--- src/rtl/uart_pkg.sv ---
// Shared UART definitions: FSM state codes and line levels common to the
// transmitter and receiver.
package uart_pkg;

  localparam logic [2:0] ST_IDLE   = 3'b000;
  localparam logic [2:0] ST_START  = 3'b001;
  localparam logic [2:0] ST_DATA   = 3'b010;
  localparam logic [2:0] ST_PARITY = 3'b011;
  localparam logic [2:0] ST_STOP   = 3'b100;

  localparam int   DATA_BITS   = 8;
  localparam logic LINE_IDLE   = 1'b1;
  localparam logic START_LEVEL = 1'b0;

  // Even parity is the XOR of the data bits; odd parity inverts it.
  function automatic logic calc_parity(input logic [7:0] i_data, input logic i_odd);
    return (^i_data) ^ i_odd;
  endfunction

endpackage

--- src/rtl/uart_tx_if.sv ---
// Byte-side handshake between the TX interface logic and the UART transmitter.
interface uart_tx_if;
  logic       i_Tx_Start;
  logic [7:0] i_Tx_Byte;
  logic       o_Tx_Busy;
  logic       o_Tx_Done;

  modport master (output i_Tx_Start, output i_Tx_Byte, input o_Tx_Busy, input o_Tx_Done);
  modport slave  (input i_Tx_Start, input i_Tx_Byte, output o_Tx_Busy, output o_Tx_Done);
endinterface

--- src/rtl/uart_tx.sv ---
// UART transmitter: start bit, 8 data bits LSB first, optional parity, stop bit(s).
// state  | meaning
// IDLE   | line high, waiting for a start request
// START  | driving the start bit
// DATA   | driving data bit r_idx
// PARITY | driving the latched parity bit
// STOP   | driving stop bit(s), Done on the last one
module uart_tx
  import uart_pkg::*;
#(
  parameter int TICKS_PER_BIT = 16,
  parameter int PARITY_EN     = 0,
  parameter int PARITY_ODD    = 0,
  parameter int STOP_BITS     = 1
) (
  input  logic      i_Clock,
  input  logic      i_reset,
  input  logic      i_bd,
  uart_tx_if.slave  tx_if,
  output logic      o_Tx_Serial
);

  localparam logic [7:0] C_LAST_TICK = 8'(TICKS_PER_BIT - 1);
  localparam logic [2:0] C_LAST_IDX  = 3'(DATA_BITS - 1);
  localparam logic       C_LAST_STOP = 1'(STOP_BITS - 1);

  logic [2:0] r_state;
  logic [7:0] r_cnt;
  logic [2:0] r_idx;
  logic [7:0] r_shift;
  logic       r_parity;
  logic       r_stop;
  logic       r_serial;
  logic       r_busy;
  logic       r_done;
  logic       w_bit_end;

  assign w_bit_end       = i_bd && (r_cnt == C_LAST_TICK);
  assign o_Tx_Serial     = r_serial;
  assign tx_if.o_Tx_Busy = r_busy;
  assign tx_if.o_Tx_Done = r_done;

  always_ff @(posedge i_Clock or posedge i_reset) begin
    if (i_reset) begin
      r_state  <= ST_IDLE;
      r_cnt    <= 8'd0;
      r_idx    <= 3'd0;
      r_shift  <= 8'd0;
      r_parity <= 1'b0;
      r_stop   <= 1'b0;
      r_serial <= LINE_IDLE;
      r_busy   <= 1'b0;
      r_done   <= 1'b0;
    end else begin
      r_done <= 1'b0;
      // The acceptance cycle never counts a tick; counting starts in START.
      if (r_state != ST_IDLE && i_bd) begin
        r_cnt <= w_bit_end ? 8'd0 : r_cnt + 8'd1;
      end
      case (r_state)
        ST_IDLE: begin
          r_serial <= LINE_IDLE;
          r_busy   <= 1'b0;
          if (tx_if.i_Tx_Start) begin
            r_shift  <= tx_if.i_Tx_Byte;
            r_parity <= calc_parity(tx_if.i_Tx_Byte, PARITY_ODD != 0);
            r_cnt    <= 8'd0;
            r_idx    <= 3'd0;
            r_stop   <= 1'b0;
            r_serial <= START_LEVEL;
            r_busy   <= 1'b1;
            r_state  <= ST_START;
          end
        end
        ST_START: begin
          if (w_bit_end) begin
            r_idx    <= 3'd0;
            r_serial <= r_shift[0];
            r_state  <= ST_DATA;
          end
        end
        ST_DATA: begin
          if (w_bit_end) begin
            if (r_idx == C_LAST_IDX) begin
              if (PARITY_EN != 0) begin
                r_serial <= r_parity;
                r_state  <= ST_PARITY;
              end else begin
                r_stop   <= 1'b0;
                r_serial <= LINE_IDLE;
                r_state  <= ST_STOP;
              end
            end else begin
              r_idx    <= r_idx + 3'd1;
              r_serial <= r_shift[r_idx + 3'd1];
            end
          end
        end
        ST_PARITY: begin
          if (w_bit_end) begin
            r_stop   <= 1'b0;
            r_serial <= LINE_IDLE;
            r_state  <= ST_STOP;
          end
        end
        ST_STOP: begin
          if (w_bit_end) begin
            if (r_stop == C_LAST_STOP) begin
              r_done   <= 1'b1;
              r_busy   <= 1'b0;
              r_serial <= LINE_IDLE;
              r_state  <= ST_IDLE;
            end else begin
              r_stop <= r_stop + 1'b1;
            end
          end
        end
        default: begin
          r_serial <= LINE_IDLE;
          r_busy   <= 1'b0;
          r_state  <= ST_IDLE;
        end
      endcase
    end
  end

endmodule

--- src/flat_wrapper.sv ---
// flat-port wrapper written by rule: the top's interface ports become plain ports
module uart_tx_flat import uart_pkg::*;
#(
  parameter int TICKS_PER_BIT = 16,
  parameter int PARITY_EN     = 0,
  parameter int PARITY_ODD    = 0,
  parameter int STOP_BITS     = 1
)
  (i_Clock, i_reset, i_bd, o_Tx_Serial, tx_if_i_Tx_Start, tx_if_i_Tx_Byte, tx_if_o_Tx_Busy, tx_if_o_Tx_Done);
  uart_tx_if tx_if_i ();
  input  logic i_Clock;
  input  logic i_reset;
  input  logic i_bd;
  output logic o_Tx_Serial;
  input wire logic [$bits(tx_if_i.i_Tx_Start)-1:0] tx_if_i_Tx_Start;
  input wire logic [$bits(tx_if_i.i_Tx_Byte)-1:0] tx_if_i_Tx_Byte;
  output wire logic [$bits(tx_if_i.o_Tx_Busy)-1:0] tx_if_o_Tx_Busy;
  output wire logic [$bits(tx_if_i.o_Tx_Done)-1:0] tx_if_o_Tx_Done;
  assign tx_if_i.i_Tx_Start = tx_if_i_Tx_Start;
  assign tx_if_i.i_Tx_Byte = tx_if_i_Tx_Byte;
  assign tx_if_o_Tx_Busy = tx_if_i.o_Tx_Busy;
  assign tx_if_o_Tx_Done = tx_if_i.o_Tx_Done;
  uart_tx #(.TICKS_PER_BIT(TICKS_PER_BIT), .PARITY_EN(PARITY_EN), .PARITY_ODD(PARITY_ODD), .STOP_BITS(STOP_BITS)) u_core (.i_Clock(i_Clock), .i_reset(i_reset), .i_bd(i_bd), .tx_if(tx_if_i), .o_Tx_Serial(o_Tx_Serial));
endmodule
--- config.mk ---
export PLATFORM = ihp-sg13g2
export DESIGN_NAME = uart_tx_flat
export DESIGN_NICKNAME = d
export VERILOG_FILES = /design/src/rtl/uart_pkg.sv /design/src/rtl/uart_tx_if.sv /design/src/rtl/uart_tx.sv /design/src/flat_wrapper.sv
export SDC_FILE = /design/constraint.sdc
export NUM_CORES = 1
export LEC_CHECK = 0
export BUFFER_PORTS_ARGS = -buffer_cell sg13g2_buf_2
export CAP_MARGIN = 20
export CORE_MARGIN = 20
export CORE_UTILIZATION = 45
export DETAILED_ROUTE_END_ITERATION = 12
export GPL_ROUTABILITY_DRIVEN = 0
export GPL_TIMING_DRIVEN = 0
export PLACE_DENSITY_LB_ADDON = 0.2
export SLEW_MARGIN = 10
export SYNTH_ARGS = -nofsm -noshare
export SYNTH_HDL_FRONTEND = slang
export SYNTH_SLANG_ARGS = --single-unit
export TNS_END_PERCENT = 30
--- constraint.sdc ---
create_clock -name i_Clock -period 1.33 [get_ports i_Clock]
set_input_delay 0.266 -clock i_Clock [delete_from_list [all_inputs] [get_ports i_Clock]]
set_output_delay 0.266 -clock i_Clock [all_outputs]
set_load 0.01 [all_outputs]
--- ihp-sg13g2_excerpts/config.mk ---
# Some lines of ihp-sg13g2/config.mk
# The design's config.mk overrides what is set with ?=.
export DONT_USE_CELLS += \
sg13g2_lgcp_1 \
sg13g2_sighold \
sg13g2_slgcp_1 \
sg13g2_dfrbp_2
export MIN_ROUTING_LAYER    ?= Metal2
export MAX_ROUTING_LAYER    ?= Metal5
--- ihp-sg13g2_excerpts/tech.lef ---
# Some lines of ihp-sg13g2/lef/sg13g2_tech.lef
LAYER Metal2
  TYPE ROUTING ;
  DIRECTION VERTICAL ;
  PITCH 0.48 ;
  WIDTH 0.20 ;
END Metal2
LAYER Metal3
  TYPE ROUTING ;
  DIRECTION HORIZONTAL ;
  PITCH 0.42 ;
  WIDTH 0.20 ;
END Metal3
LAYER Metal4
  TYPE ROUTING ;
  DIRECTION VERTICAL ;
  PITCH 0.48 ;
  WIDTH 0.20 ;
END Metal4
LAYER Metal5
  TYPE ROUTING ;
  DIRECTION HORIZONTAL ;
  PITCH 0.42 ;
  WIDTH 0.20 ;
END Metal5
# Some lines of ihp-sg13g2/lef/sg13g2_stdcell.lef
SITE CoreSite
  CLASS CORE ;
  SIZE 0.48 BY 3.78 ;
END CoreSite
--- ihp-sg13g2_excerpts/setRC.tcl ---
# Some lines of ihp-sg13g2/setRC.tcl
# Resistance in kohm and capacitance in pF, per um of wire. Final timing uses extracted values instead.
set_layer_rc -layer Metal2 -resistance 2.53519E-03 -capacitance 1.69121E-04
set_layer_rc -layer Metal3 -resistance 1.54329E-03 -capacitance 1.82832E-04
set_layer_rc -layer Metal4 -resistance 6.31424E-04 -capacitance 1.66454E-04
set_layer_rc -layer Metal5 -resistance 6.84051E-04 -capacitance 8.57431E-05
set_wire_rc -signal -resistance 2.07259E-03 -capacitance 1.73072E-04
set_wire_rc -clock -resistance 2.48603E-03 -capacitance 1.44812E-04
--- ihp-sg13g2_excerpts/cells.lib ---
/* An excerpt, not the whole library; the values are those that the flow read. It holds, for a
   selection of cell families, the type with the most total area after synthesis of the first run.
   It also covers part of the worst setup path after layout of the first run. Delay tables are given
   for some arcs of that path. Further tables are examples, with their first few index points only.
   Everything else is left out. */
/* ihp-sg13g2/lib/sg13g2_stdcell_typ_1p20V_25C.lib */
library (sg13g2_stdcell_typ_1p20V_25C) {
  delay_model : table_lookup;
  capacitive_load_unit (1,pf);
  leakage_power_unit : "1pW";
  time_unit : "1ns";
  voltage_unit : "1V";
  nom_temperature : 25;
  nom_voltage : 1.2;
  operating_conditions (sg13g2_stdcell_typ_1p20V_25C) {
    process : 1;
    temperature : 25;
    voltage : 1.2;
  }
  lu_table_template (TIMING_DELAY_7x7ds1) {
    variable_1 : input_net_transition;
    variable_2 : total_output_net_capacitance;
  }
  power_lut_template (passive_POWER_7x1ds1) {
    variable_1 : input_transition_time;
  }
  cell (sg13g2_dfrbpq_1) {
    area : 48.9888;
    cell_leakage_power : 510.516;
    pin (Q) {
      direction : "output";
      function : "IQ";
      max_capacitance : 0.3;
      timing () {
        related_pin : "CLK";
        timing_sense : non_unate;
        timing_type : rising_edge;
        cell_fall (TIMING_DELAY_7x7ds1) {
          index_1 ("0.0186, 0.0966, 0.174, 0.3294, 0.6408, 1.263, 2.5074");
          index_2 ("0.001, 0.0234, 0.039, 0.0648, 0.108, 0.18, 0.3");
          values ( \
            "0.154285, 0.209118, 0.243731, 0.300859, 0.396453, 0.555453, 0.820278", \
            "0.191894, 0.246853, 0.281603, 0.338701, 0.434144, 0.593605, 0.857955", \
            "0.217177, 0.272107, 0.306819, 0.363899, 0.459339, 0.618299, 0.883161", \
            "0.253708, 0.308658, 0.343414, 0.400468, 0.495945, 0.654813, 0.919667", \
            "0.304544, 0.359502, 0.394272, 0.451322, 0.546755, 0.705678, 0.97054", \
            "0.373717, 0.428682, 0.463415, 0.520528, 0.615938, 0.774976, 1.03977", \
            "0.460282, 0.51517, 0.549932, 0.607023, 0.702482, 0.861511, 1.12629" \
          );
        }
      }
    }
    pin (CLK) {
      direction : "input";
      capacitance : 0.00276968;
      rise_capacitance : 0.00296935;
      fall_capacitance : 0.00253673;
      internal_power () {
        rise_power (passive_POWER_7x1ds1) {
          index_1 ("0.0186, 0.0966");
          values ( \
            "0.0110468, 0.0106605" \
          );
        }
      }
    }
    pin (D) {
      direction : "input";
      capacitance : 0.00141962;
      rise_capacitance : 0.00140953;
      fall_capacitance : 0.00142972;
    }
    pin (RESET_B) {
      direction : "input";
      capacitance : 0.00508666;
      rise_capacitance : 0.00509659;
      fall_capacitance : 0.00507838;
    }
    ff (IQ,IQN) {
      clear : "RESET_B'";
      clocked_on : "CLK";
      next_state : "D";
    }
  }
  cell (sg13g2_mux2_1) {
    area : 18.144;
    cell_leakage_power : 246.339;
    pin (X) {
      direction : "output";
      function : "(!S*A0)+(S*A1)";
      max_capacitance : 0.3;
    }
    pin (A0) {
      direction : "input";
      capacitance : 0.00278055;
      rise_capacitance : 0.00282301;
      fall_capacitance : 0.00273808;
    }
    pin (A1) {
      direction : "input";
      capacitance : 0.00288461;
      rise_capacitance : 0.0029269;
      fall_capacitance : 0.00284232;
    }
    pin (S) {
      direction : "input";
      capacitance : 0.00505031;
      rise_capacitance : 0.00509659;
      fall_capacitance : 0.00500403;
    }
  }
  cell (sg13g2_nor2_1) {
    area : 7.2576;
    cell_leakage_power : 82.9235;
    pin (Y) {
      direction : "output";
      function : "!(A+B)";
      max_capacitance : 0.3;
    }
    pin (A) {
      direction : "input";
      capacitance : 0.00304068;
      rise_capacitance : 0.00301218;
      fall_capacitance : 0.00306918;
    }
    pin (B) {
      direction : "input";
      capacitance : 0.00291906;
      rise_capacitance : 0.00299277;
      fall_capacitance : 0.00284534;
    }
  }
  cell (sg13g2_nor3_2) {
    area : 16.3296;
    pin (Y) {
      direction : "output";
      function : "!(A+B+C)";
      max_capacitance : 0.6;
      timing () {
        related_pin : "C";
        timing_sense : negative_unate;
        timing_type : combinational;
        cell_rise (TIMING_DELAY_7x7ds1) {
          index_1 ("0.0186, 0.0966, 0.174, 0.3294, 0.6408, 1.263, 2.5074");
          index_2 ("0.001, 0.0468, 0.078, 0.1296, 0.216, 0.36, 0.6");
          values ( \
            "0.0462979, 0.253526, 0.390759, 0.617562, 0.997037, 1.62928, 2.68308", \
            "0.0695274, 0.282839, 0.420789, 0.648393, 1.02916, 1.66096, 2.71514", \
            "0.0837911, 0.313448, 0.451341, 0.678827, 1.05892, 1.69223, 2.74592", \
            "0.103388, 0.372808, 0.514885, 0.74282, 1.1224, 1.75539, 2.80949", \
            "0.131708, 0.469908, 0.631673, 0.872589, 1.25616, 1.88833, 2.94145", \
            "0.171893, 0.606864, 0.806901, 1.08925, 1.50625, 2.1514, 3.20189", \
            "0.229713, 0.794729, 1.05377, 1.40776, 1.91268, 2.63493, 3.73142" \
          );
        }
      }
    }
    pin (A) {
      direction : "input";
      capacitance : 0.00575969;
      rise_capacitance : 0.00569391;
      fall_capacitance : 0.00582547;
    }
    pin (B) {
      direction : "input";
      capacitance : 0.0057518;
      rise_capacitance : 0.00575015;
      fall_capacitance : 0.00575344;
    }
    pin (C) {
      direction : "input";
      capacitance : 0.00557185;
      rise_capacitance : 0.00574315;
      fall_capacitance : 0.00540054;
    }
  }
  cell (sg13g2_xor2_1) {
    area : 14.5152;
    cell_leakage_power : 184.817;
    pin (X) {
      direction : "output";
      function : "(A^B)";
      max_capacitance : 0.3;
    }
    pin (A) {
      direction : "input";
      capacitance : 0.00574527;
      rise_capacitance : 0.00581365;
      fall_capacitance : 0.00567688;
    }
    pin (B) {
      direction : "input";
      capacitance : 0.00513561;
      rise_capacitance : 0.00521677;
      fall_capacitance : 0.00505445;
    }
  }
}
# --- After elaboration in Yosys (flattened, before gate mapping) ---
# Index checks and enable logic that the tools add are counted.
classes:
  n_addsub: 3
  order_cmp: 1
  n_eq_ne: 14
  mux: 41
  bitwise: 1
  n_reduce_logical: 13
op_table:
  columns: ["operator", "count"]
  rows:
  - ["$mux 3", 11]
  - ["$mux 8", 4]
  - ["$mux 1", 20]
  - ["$pmux 3 s5", 1]
  - ["$ne 2x1->1 const B", 5]
  - ["$reduce_and 5->1", 2]
  - ["$pmux 3 s3", 1]
  - ["$add 8x1->8 const B", 1]
  - ["$eq 8x4->1 const B", 1]
  - ["$reduce_and 7->1", 1]
  - ["$eq 3x2->1 const B", 2]
  - ["$eq 3x3->1 const B", 2]
  - ["$ne 2x2->1 const B", 3]
  - ["$reduce_and 6->1", 1]
  - ["$reduce_bool 3->1", 2]
  - ["$pmux 1 s5", 1]
  - ["$lt 3x4->1 const B", 1]
  - ["$pmux 1 s4", 1]
  - ["$reduce_bool 4->1", 1]
  - ["$add 3x1->3 const B", 1]
  - ["$bmux 1 s3", 1]
  - ["$eq 3x1->1 const B", 1]
  - ["$logic_not 3->1", 1]
  - ["$pmux 1 s3", 1]
  - ["other kinds (6)", 7]
word_totals:
  register_bits: 26
  in_bits: 12
  output_inout_bits: 3
  elab_cells: 81

# --- Depth between registers and ports, before layout ---
# Gate-level depths: netlist of the first run.
depth:
  word_depth: 6
  depth_mapped: 6
  mapped_depth_nobuf: 5

# --- Worst setup path after synthesis of the first run ---
# No wires, ideal clock.
synth_path:
  path_type: "register -> register"
  startpoint: "register u_core.r_cnt[0]"
  endpoint: "register u_core.r_idx[2]"
  setup_ns: 0.119
  arrival_time_ns: 0.926
  t_required_ns: 1.211
  setup_slack_ns: 0.285
  path_stages_with_launch: 7
  cell_sequence: "dfrbpq_1 > nand4_1 > or4_1 > buf_4 > and2_2 > nand2b_1 > a21o_1"
synth_via:
  elab_chain_len: 4
synth_rtl:
  columns: ["element", "line_no", "text"]
  rows:
  - ["start, declared", "uart_tx.sv:28", "logic [7:0] r_cnt;"]
  - ["start signal, assigned", "uart_tx.sv:58", "r_cnt <= w_bit_end ? 8'd0 : r_cnt + 8'd1;"]
  - ["$eq 8x4->1 *", "uart_tx.sv:38", "assign w_bit_end = i_bd && (r_cnt == C_LAST_TICK);"]
  - ["$logic_and 1x1->1 *", "uart_tx.sv:38", null]
  - ["$ne 2x1->1 (no line)", null, null]
  - ["$reduce_and 5->1 (no line) *", null, null]
  - ["end signal, assigned", "uart_tx.sv:94", "r_idx <= r_idx + 3'd1;"]
  - ["end, declared", "uart_tx.sv:29", "logic [2:0] r_idx;"]
# Mark *: on every way between the ends. The rest lies on a longest branch, timed or not.
# A chain may end at the register's enable or synchronous reset.

# --- Final worst setup path of the first run ---
layout_path:
  startpoint: "register u_core.r_state[2]"
  endpoint: "register u_core.r_shift[1]"
layout_via:
  elab_chain_len: 2
layout_rtl:
  columns: ["element", "line_no", "text"]
  rows:
  - ["start, declared", "uart_tx.sv:27", "logic [2:0] r_state;"]
  - ["start signal, assigned", "uart_tx.sv:45", "r_state <= ST_IDLE;"]
  - ["start signal, assigned", "uart_tx.sv:72", "r_state <= ST_START;"]
  - ["start signal, assigned", "uart_tx.sv:79", "r_state <= ST_DATA;"]
  - ["$logic_not 3->1", "uart_tx.sv:60", "case (r_state)"]
  - ["$reduce_and 2->1 (no line)", null, null]
  - ["end signal, assigned", "uart_tx.sv:65", "r_shift <= tx_if.i_Tx_Byte;"]
  - ["end, declared", "uart_tx.sv:30", "logic [7:0] r_shift;"]
# No other way between the ends.

# --- Cells and area after synthesis of the first run, for the excerpt's cell types ---
synth_cells_by_type:
  columns: ["lib_cell", "count", "area_um2"]
  rows:
  - ["dfrbpq_1", 25, 1224.7]
  - ["mux2_1", 10, 181.4]
  - ["nor2_1", 16, 116.1]
  - ["xor2_1", 6, 87.1]
  - ["nor3_2", 2, 32.7]
  - ["other types (22)", 65, 655.0]
  - ["all cells", 124, 2297.0]

# --- Slew, load and delay along the final worst setup path of the first run ---
# With extracted wires. A load is pins plus wire; the timer also models wire resistance, so a delay can differ from the table's value at that load.
layout_path_start:
  path_type: "register -> register"
  launch_clock_arrival_ns: 0.1963
layout_arcs:
  columns: ["lib_cell", "pins", "edge_in_out", "wire_delay_in_ns", "in_slew_ns", "load_cap_pF", "arc_delay_ns", "t_out_ns"]
  rows:
  - ["dfrbpq_1", "CLK->Q", "rise->fall", 0.0000, 0.0512, 0.0416, 0.2645, 0.4608]
  - ["nor3_2", "C->Y", "fall->rise", 0.0010, 0.1323, 0.0194, 0.1649, 0.6267]
  - ["and2_1", "B->X", "rise->rise", 0.0002, 0.1623, 0.0056, 0.1342, 0.7611]
  - ["buf_4", "A->X", "rise->rise", 0.0000, 0.0385, 0.0505, 0.1214, 0.8826]
  - ["buf_8", "A->X", "rise->rise", 0.0011, 0.0652, 0.0198, 0.0858, 0.9695]
  - ["buf_2", "A->X", "rise->rise", 0.0001, 0.0252, 0.0451, 0.1259, 1.0955]
  - ["mux2_1", "S->X", "rise->fall", 0.0019, 0.1006, 0.0034, 0.1802, 1.2776]
layout_path_end:
  arrival_time_ns: 1.2776
  t_required_ns: 1.4129
  setup_slack_ns: 0.1353

==> results of run 1 <==
worst register-to-register path: stages (launching register included):
cell and delay [ns]:
dfrbpq_1 0.26, nor3_2 0.17, and2_1 0.13, buf_4 0.12
buf_8 0.09, buf_2 0.13, mux2_1 0.18
registers in the layout, indices dropped and copies added (netlist names):
| register | cells |
|---|---|
| u_core.r_cnt | 8 |
| u_core.r_state | 3 |
| u_core.tx_if.o_Tx_Busy | 1 |
| u_core.tx_if.o_Tx_Done | 1 |
| u_core.o_Tx_Serial | 1 |
| u_core.r_idx | 3 |
| u_core.r_shift | 8 |
report_power, final:
group	total (mW)	switching, mW	internal, mW
Combinational	0.582	0.265	0.317
Sequential	1.47	0.125	1.35
Clock	0.314	0.168	0.146
metal layers:
layer   wire length [um]  vias up
Metal1                 -      495
Metal2              1800      428
Metal3              1670        9
Metal4                50        0
Metal5                 0        -
cells in the mapped netlist (all sizes together):
cell | n | area, um2
or4 | 1 | 14.5
o21ai | 9 | 81.6
nor2b | 1 | 9.07
buf | 3 | 52.6
mux2 | 10 | 181
nand2b | 4 | 36.3
xnor2 | 2 | 29.0
nor3 | 8 | 87.1
nor4 | 1 | 10.9
a221oi | 1 | 14.5
nand2 | 9 | 65.3
xor2 | 6 | 87.1
or2 | 4 | 36.3
dfrbpq | 25 | 1220
nand3 | 3 | 27.2
and3 | 1 | 12.7
and2 | 3 | 29.0
nor2 | 16 | 116
mux4 | 1 | 38.1
a21o | 4 | 50.8
a21oi | 1 | 9.07
inv | 7 | 38.1
nand4 | 3 | 32.7
nand3b | 1 | 12.7
per-stage QoR:
stage | utilization, % | setup TNS, ns | total power, mW | setup slack, ns
2_1_floorplan | - | 0 | 1.91 | 0.285
3_3_place_gp | 50.2 | 0 | 2.03 | 0.179
3_5_place_dp | 50.9 | -0.0311 | 2.06 | -0.0311
4_1_cts | 52.9 | 0 | 2.38 | 0.0512
5_1_grt | 52.9 | 0 | 2.49 | 0.0640
6_report | 52.9 | 0 | 2.37 | 0.135
final timing paths:
check                           slack [ns]                endpoint
worst max-delay path                  0.14       u_core.r_shift[1]
worst min-delay path                  0.26       u_core.r_shift[7]
worst max register to register        0.14       u_core.r_shift[1]
worst min register to register        0.31      u_core.o_Tx_Serial
max in group asynchronous             0.61      u_core.o_Tx_Serial
min in group asynchronous             0.42  u_core.tx_if.o_Tx_Busy
cell type report:
cell class	instances	share of cell area [%]
sequential	25	47.9
clock inverter	3	0.638
timing repair buffer	19	6.45
inverter	7	1.49
clock buffer	5	2.84
multi-input combinational	89	38.7
buffer	3	2.06
layout by cell type (no fill, tap or decap):
cell type and instances:
buf_2 15, a21o_1 4, nand2_1 9, and2_2 1
nor3_2 3, xnor2_1 2, xor2_1 6, nor2b_1 1
nand4_1 3, nor4_1 1, nand3b_1 1, nor3_1 5
or2_1 4, o21ai_1 9, and2_1 2, buf_1 4
buf_4 7, buf_8 1, dfrbpq_1 25, a221oi_1 1
mux4_1 1, mux2_1 10, a21oi_1 1, or4_1 1
nor2_1 16, nand2b_1 4, nand3_1 3, inv_1 10
and3_1 1
cell families after synthesis:
| family | count (synthesis) | share of synthesized area (%) |
|---|---|---|
| AND/OR/NAND/NOR | 55 | 21.3 |
| flip-flops | 25 | 53.3 |
| AO/OA/AOI/OAI | 15 | 6.79 |
| XOR/XNOR | 8 | 5.06 |
| buffers and inverters | 10 | 3.95 |
| multiplexers | 11 | 9.56 |
repair_timing:
item,in CTS,in global routing
setup buffers,0,0
gates cloned,0,0
resized for setup,1,1
endpoints found under the setup margin,1,1
==> run_results.csv, run 1 <==
group,metric,value,unit
drt,firstDrtPassIters,3,
final_layout,layout.nets,162,
drt,routed-via-count,932,
hold_path,hold_path_depth,2,
critical_path,end_kind,"flop",
final_layout,antennaDiodeCount,0,
final_layout,layout.cells.non_filler,151,
placed_design,port_buffers,14,
floorplanning,ios,15,
pwr,max-vdd-ir-drop,9.27,mV
final_layout,final-seq-area,1220,um2
global_routing,grt_usage,4.20,%
global_routing,busiest_layer,"Metal2",
final_layout,drive_gt1_share,17.9,%
run,max_cap_violations,0,
critical_path,path_buf_inv,3,
floorplanning,chipHeight,111,um
timing,rsz0062_at_grt,"false",
hold_path,min_from,"tx_if_i_Tx_Byte[7]",
synth,synth_cell_types,27,
critical_path,critPathLaunch,"u_core.r_state[2]",
clock_network,clkLatencyLatePin,0.20,ns
critical_path,required,1.41,ns
critical_path,ff2ff_path_depth,6,
final_layout,nFillCells,280,
drt,detail_route.vias_per_cell,6.17,
critical_path,cp_max_fo,8,
timing,clock_skew,0.00641,ns
final_layout,fin_area,2560,um2
floorplanning,die_x,111,um
synth,yosysSeqAreaShare,53.3,%
global_routing,grt_pass1_wl,5680,um
clock_network,cts_tree,"built",
timing,drv_fanout,0,
critical_path,startpoint_type,"flop",
timing,whs,0.255,ns
floorplanning,start_util,47.5,%
floorplanning,die-area,12400,um2
global_routing,metal4_usage,0,%
final_layout,multi_input_area,989,um2
status,status,"finished, final reports clean",
clock_network,cts.path.max_buffers,2,
floorplanning,num_rows,18,
synth,syn-num-nets,136,
critical_path,slowest_delay,0.26,ns
timing,relSlewSlack,90.8,%
floorplanning,core,4830,um2
timing,fin_crit_sh,89.8,%
floorplanning,nWellTaps,0,
synth,post_synth_instance_area,2300,um2
timing,tightest_slew,0.231,ns
critical_path,cpMaxStageDelayCell,"dfrbpq_1",
critical_path,crit_arrival,1.28,ns
placed_design,placed_cells,143,
clock_network,cts.sinks,25,
synth,ys_ff_latch,25,
clock_network,clkSlewWorstSetupHoldPaths,0.05,ns
global_routing,grt_pass1_vias,944,
synth,synth_area_per_cell,18.5,um2
global_routing,grt-ovfl-total,0,
final_layout,areaGrowthSynthToFinish,11.4,%
critical_path,crit_type,"reg2reg",
drt,routedWlPerCell,23.3,um
timing,fmax,837,MHz
critical_path,critPathTopFamily,"buffers and inverters",
critical_path,cp_cell_sequence,"nor3_2, and2_1, buf_4, buf_8, buf_2, mux2_1",
drt,drt_iter0_drc,66,
synth,synth_cells,124,
drt,ant_nets,0,
timing,slew_viol_final,0,
pwr,p_per_area,926,nW/um2
critical_path,rr_startpoint,"u_core.r_state[2]",
drt,drcViolationCount,0,
clock_network,postCtsHoldBufs,0,
drt,wl,3520,um
global_routing,antenna_found_initial,0,
clock_network,cts-root-buf,"buf_4",
global_routing,grtUsagemetal3,7.13,%
synth,ys_warn_count,1,
global_routing,grt_use_metal2,10.0,%
pwr,p_leak,153,nW
timing,period_needed,1.19,ns
clock_network,htreeDepth,2,
timing,setup_violations,0,
timing,hold_violations,0,
global_routing,grt_max_degree,9,
placed_design,place_hpwl,2600,um
clock_network,cts_made_buffers,5,
placed_design,dpl_cell_area,2460,um2
critical_path,cp_num_cells,6,
hold_path,hp-class,"in2reg",
(Power assumes the default switching activity.)
==> run 2, diff against run 1 <==
--- a/config.mk
+++ b/config.mk
@@ -6,13 +6,13 @@
 export NUM_CORES = 1
 export LEC_CHECK = 0
 export BUFFER_PORTS_ARGS = -buffer_cell sg13g2_buf_2
-export CAP_MARGIN = 20
+export CAP_MARGIN = 5
 export CORE_MARGIN = 20
 export CORE_UTILIZATION = 45
 export DETAILED_ROUTE_END_ITERATION = 12
 export GPL_ROUTABILITY_DRIVEN = 0
 export GPL_TIMING_DRIVEN = 0
-export PLACE_DENSITY_LB_ADDON = 0.2
+export PLACE_DENSITY = 0.64
 export SLEW_MARGIN = 10
 export SYNTH_ARGS = -nofsm -noshare
 export SYNTH_HDL_FRONTEND = slang
==> constraint.sdc (replaced) <==
create_clock -name i_Clock -period 1.2 [get_ports i_Clock]
set_input_delay 0.24 -clock i_Clock [delete_from_list [all_inputs] [get_ports i_Clock]]
set_output_delay 0.24 -clock i_Clock [all_outputs]
set_load 0.01 [all_outputs]
==> run_results.csv, run 2 (synthesis results as in run 1) <==
group,metric,value,unit
pwr,p_int,2.02,mW
clock_network,cts.sinks,25,
final_layout,reg_top3,"u_core.r_cnt: 8 flops, u_core.r_shift: 8 flops",
clock_network,cts_tree,"built",
drt,routedWlPerCell,23.1,um
global_routing,grt_pass1_wl,5570,um
final_layout,drive_gt1_share,20.4,%
timing,drv_fanout,0,
floorplanning,num_rows,18,
critical_path,cp_cell_sequence,"nor3_2, and2_1, buf_4, buf_8, buf_2, mux2_1",
placed_design,placed_cells,143,
floorplanning,die-area,12400,um2
global_routing,grt_pass1_vias,975,
drt,detail_route.vias_per_cell,6.01,
timing,tightest_slew,0.244,ns
pwr,max-vdd-ir-drop,12.8,mV
timing,relSlewSlack,90.3,%
clock_network,postCtsHoldBufs,0,
pwr,p_switching,615,uW
global_routing,grt_max_degree,9,
timing,slew_viol_final,0,
floorplanning,nWellTaps,0,
placed_design,dpl_cell_area,2460,um2
final_layout,layout.nets,163,
timing,rsz0062_at_grt,"false",
timing,fin_crit_sh,94.1,%
critical_path,cpMaxStageDelayCell,"dfrbpq_1",
drt,routed-via-count,913,
critical_path,cp_max_fo,8,
clock_network,clkSlewWorstSetupHoldPaths,0.05,ns
critical_path,crit_arrival,1.21,ns
drt,drcViolationCount,0,
floorplanning,die_x,111,um
final_layout,mostFrequentLayoutCells,"dfrbpq_1, nor2_1, buf_2",
final_layout,fin_util,53.3,%
drt,drt_iter0_drc,27,
run,max_cap_violations,0,
placed_design,place_hpwl,2610,um
timing,period_needed,1.13,ns
timing,fmax,885,MHz
critical_path,required,1.28,ns
floorplanning,start_util,47.5,%
final_layout,nFillCells,264,
clock_network,htreeDepth,2,
global_routing,antenna_found_initial,0,
timing,setup_slack,0.0705,ns
pwr,clock_power_share,12.9,%
final_layout,antennaDiodeCount,0,
status,status,"finished, final reports clean",
pwr,seq_power_share,61.9,%
drt,firstDrtPassIters,4,
pwr,p_comb_share,25.1,%
final_layout,final_common_cell,"dfrbpq_1",
final_layout,areaGrowthSynthToFinish,12.1,%
floorplanning,core,4830,um2
timing,setup_violations,0,
clock_network,cts.path.max_buffers,2,
placed_design,dpl_worst_slack,-0.200,ns
drt,wl,3510,um
hold_path,hp-class,"in2reg",
clock_network,clkLatencyLatePin,0.19,ns
final_layout,final-seq-area,1230,um2
drt,ant_nets,0,
pwr,p_leak,155,nW
floorplanning,chipHeight,111,um
global_routing,grt_usage,4.19,%
final_layout,fin_area,2570,um2
timing,clock_skew,0.00317,ns
clock_network,cts-root-buf,"buf_4",
critical_path,slowest_delay,0.26,ns
timing,hold_violations,0,
final_layout,multi_input_area,992,um2
critical_path,end_kind,"flop",
pwr,p_per_area,1020,nW/um2
placed_design,port_buffers,14,
final_layout,layout.cells.non_filler,152,
clock_network,cts_made_buffers,5,
critical_path,startpoint_type,"flop",
critical_path,crit_type,"reg2reg",
floorplanning,ios,15,
global_routing,grt-ovfl-total,0,
pwr,switching_share,23.3,%
==> run 2: layout make-up <==
class                   count  area share [%]
clock inverters             3           0.634
clock buffers               5            2.82
multi-input cells          89            38.5
repair buffers             20            6.69
flip-flops and latches     25            47.8
plain buffers               3            2.04
inverters                   7            1.48
==> run 2: routing by layer <==
layer | wire length (um) | vias to the layer above | track usage, %
Metal1 | - | 496 | -
Metal3 | 1570 | 10 | 6.49
Metal2 | 1890 | 407 | 10.8
Metal4 | 52 | 0 | 0
Metal5 | 0 | - | 0
==> run 2: final timing paths <==
path / end / slack [ns] / startpoint / cells after the start
setup / recovery: u_core.r_shift[1] / 0.07 / u_core.r_state[2] / 6
hold / removal: u_core.r_shift[0] / 0.24 / tx_if_i_Tx_Byte[0] / 2
setup reg to reg: u_core.r_shift[1] / 0.07 / u_core.r_state[2] / 6
hold reg to reg: u_core.o_Tx_Serial / 0.29 / u_core.o_Tx_Serial / 2
max in group asynchronous: u_core.o_Tx_Serial / 0.45 / i_reset / 4
min in group asynchronous: u_core.tx_if.o_Tx_Busy / 0.44 / i_reset / 3
==> run 2: critical path: cells and delay by family, from the launching register on <==
kind | cells | cell delay (ns)
buf+inv | 3 | 0.33
mux | 1 | 0.18
flops | 1 | 0.26
simple gates | 2 | 0.25
==> run 2: stage by stage <==
step	setup TNS, ns	total power [mW]	hold WS, ns
after detailed placement	-0.785	2.28	0.280
final	0	2.64	0.235
after floorplan	0	2.11	0.262
after global routing	0	2.77	0.223
after CTS	0	2.64	0.228
after global placement	0	2.26	0.278
==> run 2: power groups by stage <==
stage	sequential (mW)	clock (mW)	combinational (mW)
after global placement	1.63	0	0.623
after detailed placement	1.64	0	0.642
after CTS	1.63	0.352	0.659
after floorplan	1.60	0	0.512
final	1.63	0.341	0.662
after global routing	1.66	0.376	0.734
==> run 2: what timing repair did <==
action,4_1_cts,5_1_grt
pin swaps,1,1
cloned,0,0
hold endpoints to repair,0,0
gates resized for setup,1,5
setup buffers,1,0
setup endpoints to repair,9,5
==> run 3, diff against run 2 <==
--- a/config.mk
+++ b/config.mk
@@ -6,13 +6,12 @@
 export NUM_CORES = 1
 export LEC_CHECK = 0
 export BUFFER_PORTS_ARGS = -buffer_cell sg13g2_buf_2
-export CAP_MARGIN = 5
 export CORE_MARGIN = 20
-export CORE_UTILIZATION = 45
+export CORE_UTILIZATION = 57
 export DETAILED_ROUTE_END_ITERATION = 12
 export GPL_ROUTABILITY_DRIVEN = 0
 export GPL_TIMING_DRIVEN = 0
-export PLACE_DENSITY = 0.64
+export PLACE_DENSITY = 0.79
 export SLEW_MARGIN = 10
 export SYNTH_ARGS = -nofsm -noshare
 export SYNTH_HDL_FRONTEND = slang
==> run_results.csv, run 3 (synthesis results as in run 1) <==
group,metric,value,unit
status,status,"finished, final reports clean",
timing,clock_skew,0.00635,ns
placed_design,port_buffers,14,
pwr,p_per_area,1000,nW/um2
placed_design,dpl_cell_area,2460,um2
critical_path,ff2ff_path_depth,6,
floorplanning,start_util,60.4,%
critical_path,cp_max_fo,7,
critical_path,end_kind,"flop",
placed_design,dpl_worst_slack,-0.147,ns
timing,hold_violations,0,
timing,slew_viol_final,0,
floorplanning,core,3800,um2
clock_network,htreeDepth,2,
global_routing,grt_pass1_wl,5540,um
final_layout,reg_top3,"u_core.r_cnt: 8 flops, u_core.r_shift: 8 flops",
timing,fin_crit_sh,92.1,%
floorplanning,num_rows,16,
placed_design,place_hpwl,2570,um
final_layout,layout.cells.non_filler,152,
global_routing,grt_usage,4.70,%
timing,tightest_slew,0.235,ns
floorplanning,die_x,103,um
pwr,p_comb_share,26.0,%
pwr,switching_share,23.8,%
drt,routed-via-count,915,
pwr,clock_power_share,10.2,%
drt,wl_metal3,1360,um
drt,ant_nets,0,
floorplanning,chipHeight,103,um
hold_path,hold_path_depth,2,
drt,wl_metal4,50,um
final_layout,antennaDiodeCount,0,
timing,relSlewSlack,90.6,%
hold_path,hold_end,"u_core.r_shift[3]",
drt,routedWlPerCell,22.1,um
critical_path,r2r_end,"u_core.r_idx[2]",
drt,drt_iter0_drc,51,
timing,whs,0.224,ns
global_routing,antenna_found_initial,0,
final_layout,drive_gt1_share,20.4,%
clock_network,cts.path.max_buffers,2,
drt,metal2Wirelength,1940,um
final_layout,final-seq-area,1230,um2
critical_path,crit_arrival,1.20,ns
floorplanning,nWellTaps,0,
clock_network,cts-root-buf,"buf_2",
clock_network,cts_tree,"built",
placed_design,placed_cells,143,
critical_path,required,1.30,ns
hold_path,min_from,"tx_if_i_Tx_Byte[3]",
pwr,seq_power_share,63.8,%
hold_path,hp-class,"in2reg",
clock_network,clkLatencyLatePin,0.20,ns
global_routing,grt_max_degree,9,
drt,firstDrtPassIters,4,
timing,setup_slack,0.0952,ns
pwr,p_int,1.94,mW
final_layout,areaGrowthSynthToFinish,10.8,%
floorplanning,ios,15,
drt,detail_route.vias_per_cell,6.02,
run,max_cap_violations,0,
pwr,max-vdd-ir-drop,7.30,mV
timing,setup_violations,0,
final_layout,final_common_cell,"dfrbpq_1",
final_layout,fin_area,2550,um2
critical_path,rr_startpoint,"u_core.r_cnt[3]",
critical_path,r2r_slack,0.1,ns
final_layout,layout.nets,163,
pwr,p_switching,605,uW
drt,wl,3350,um
final_layout,multi_input_area,989,um2
timing,fmax,905,MHz
global_routing,grt-ovfl-total,0,
drt,drcViolationCount,0,
final_layout,mostFrequentLayoutCells,"dfrbpq_1, buf_2, nor2_1",
clock_network,cts.sinks,25,
floorplanning,die-area,10700,um2
critical_path,startpoint_type,"flop",
pwr,p_leak,92.4,nW
timing,drv_fanout,0,
timing,period_needed,1.10,ns
timing,rsz0062_at_grt,"false",
global_routing,grt_pass1_vias,939,
clock_network,clkSlewWorstSetupHoldPaths,0.07,ns
clock_network,cts_made_buffers,5,
final_layout,nFillCells,183,
critical_path,crit_type,"reg2reg",
==> run 3: cell count changes in the layout (fill, tap and decap cells not counted) <==
cell and delta:
nor2_1 +1, dfrbpq_1 -1, dfrbpq_2 +1, nor2_2 -1
buf_4 -5, buf_2 +5
==> run 3: through the flow <==
step           total power [mW]  setup TNS, ns  utilization, %
2_1_floorplan              2.11              0               -
3_3_place_gp               2.24              0            63.7
3_5_place_dp               2.29         -0.432            64.7
4_1_cts                    2.54              0            66.6
5_1_grt                    2.67              0            66.9
6_report                   2.54              0            66.9
==> run 3: how the worst max path moves through the flow <==
stage                      start                 to  slack (ns)  cells past startpoint
2_1_floorplan    u_core.r_cnt[0]    u_core.r_idx[2]        0.16                      6
3_3_place_gp     u_core.r_cnt[0]    u_core.r_idx[2]        0.07                      6
5_1_grt          u_core.r_cnt[3]    u_core.r_idx[2]       0.008                      6
6_report         u_core.r_cnt[3]    u_core.r_idx[2]         0.1                      6
4_1_cts        u_core.r_state[2]  u_core.r_shift[1]        0.02                      6
3_5_place_dp   u_core.r_state[2]  u_core.r_shift[1]       -0.15                      6
==> run 3: final cells by class <==
cell class                      count  share of cell area, %
Buffer                              3                   2.07
Timing Repair Buffer               20                   6.77
Multi-Input combinational cell     89                   38.8
Inverter                            7                   1.50
Clock inverter                      3                  0.641
Clock buffer                        5                   1.78
Sequential cell                    25                   48.4
==> run 3: worst max-delay path, stage by stage, from the launching register on <==
cell and delay, ns:
dfrbpq_1 0.21, nand4_1 0.17, or4_1 0.19, buf_4 0.10
and2_2 0.12, nand2b_1 0.10, a21o_1 0.12
==> run 3: metal layers <==
layer	up-vias	global-route usage (%)	share of wire (%)
Metal1	497	-	-
Metal2	407	12.6	58
Metal3	11	6.99	41
Metal4	0	0	1.5
Metal5	-	0	0
==> run 3: what timing repair did <==
item | 4_1_cts | 5_1_grt
setup buffers | 0 | 1
pin swaps | 0 | 2
hold buffers | 0 | 0
endpoints found under the setup margin | 8 | 4
resized for setup | 2 | 4
hold endpoints to repair | 0 | 0
==> run 3: power by group through the flow <==
stage	Sequential, mW	Clock [mW]	Combinational, mW
5_1_grt	1.65	0.294	0.735
3_3_place_gp	1.63	0	0.614
2_1_floorplan	1.60	0	0.512
3_5_place_dp	1.64	0	0.651
4_1_cts	1.62	0.268	0.661
6_report	1.62	0.259	0.662
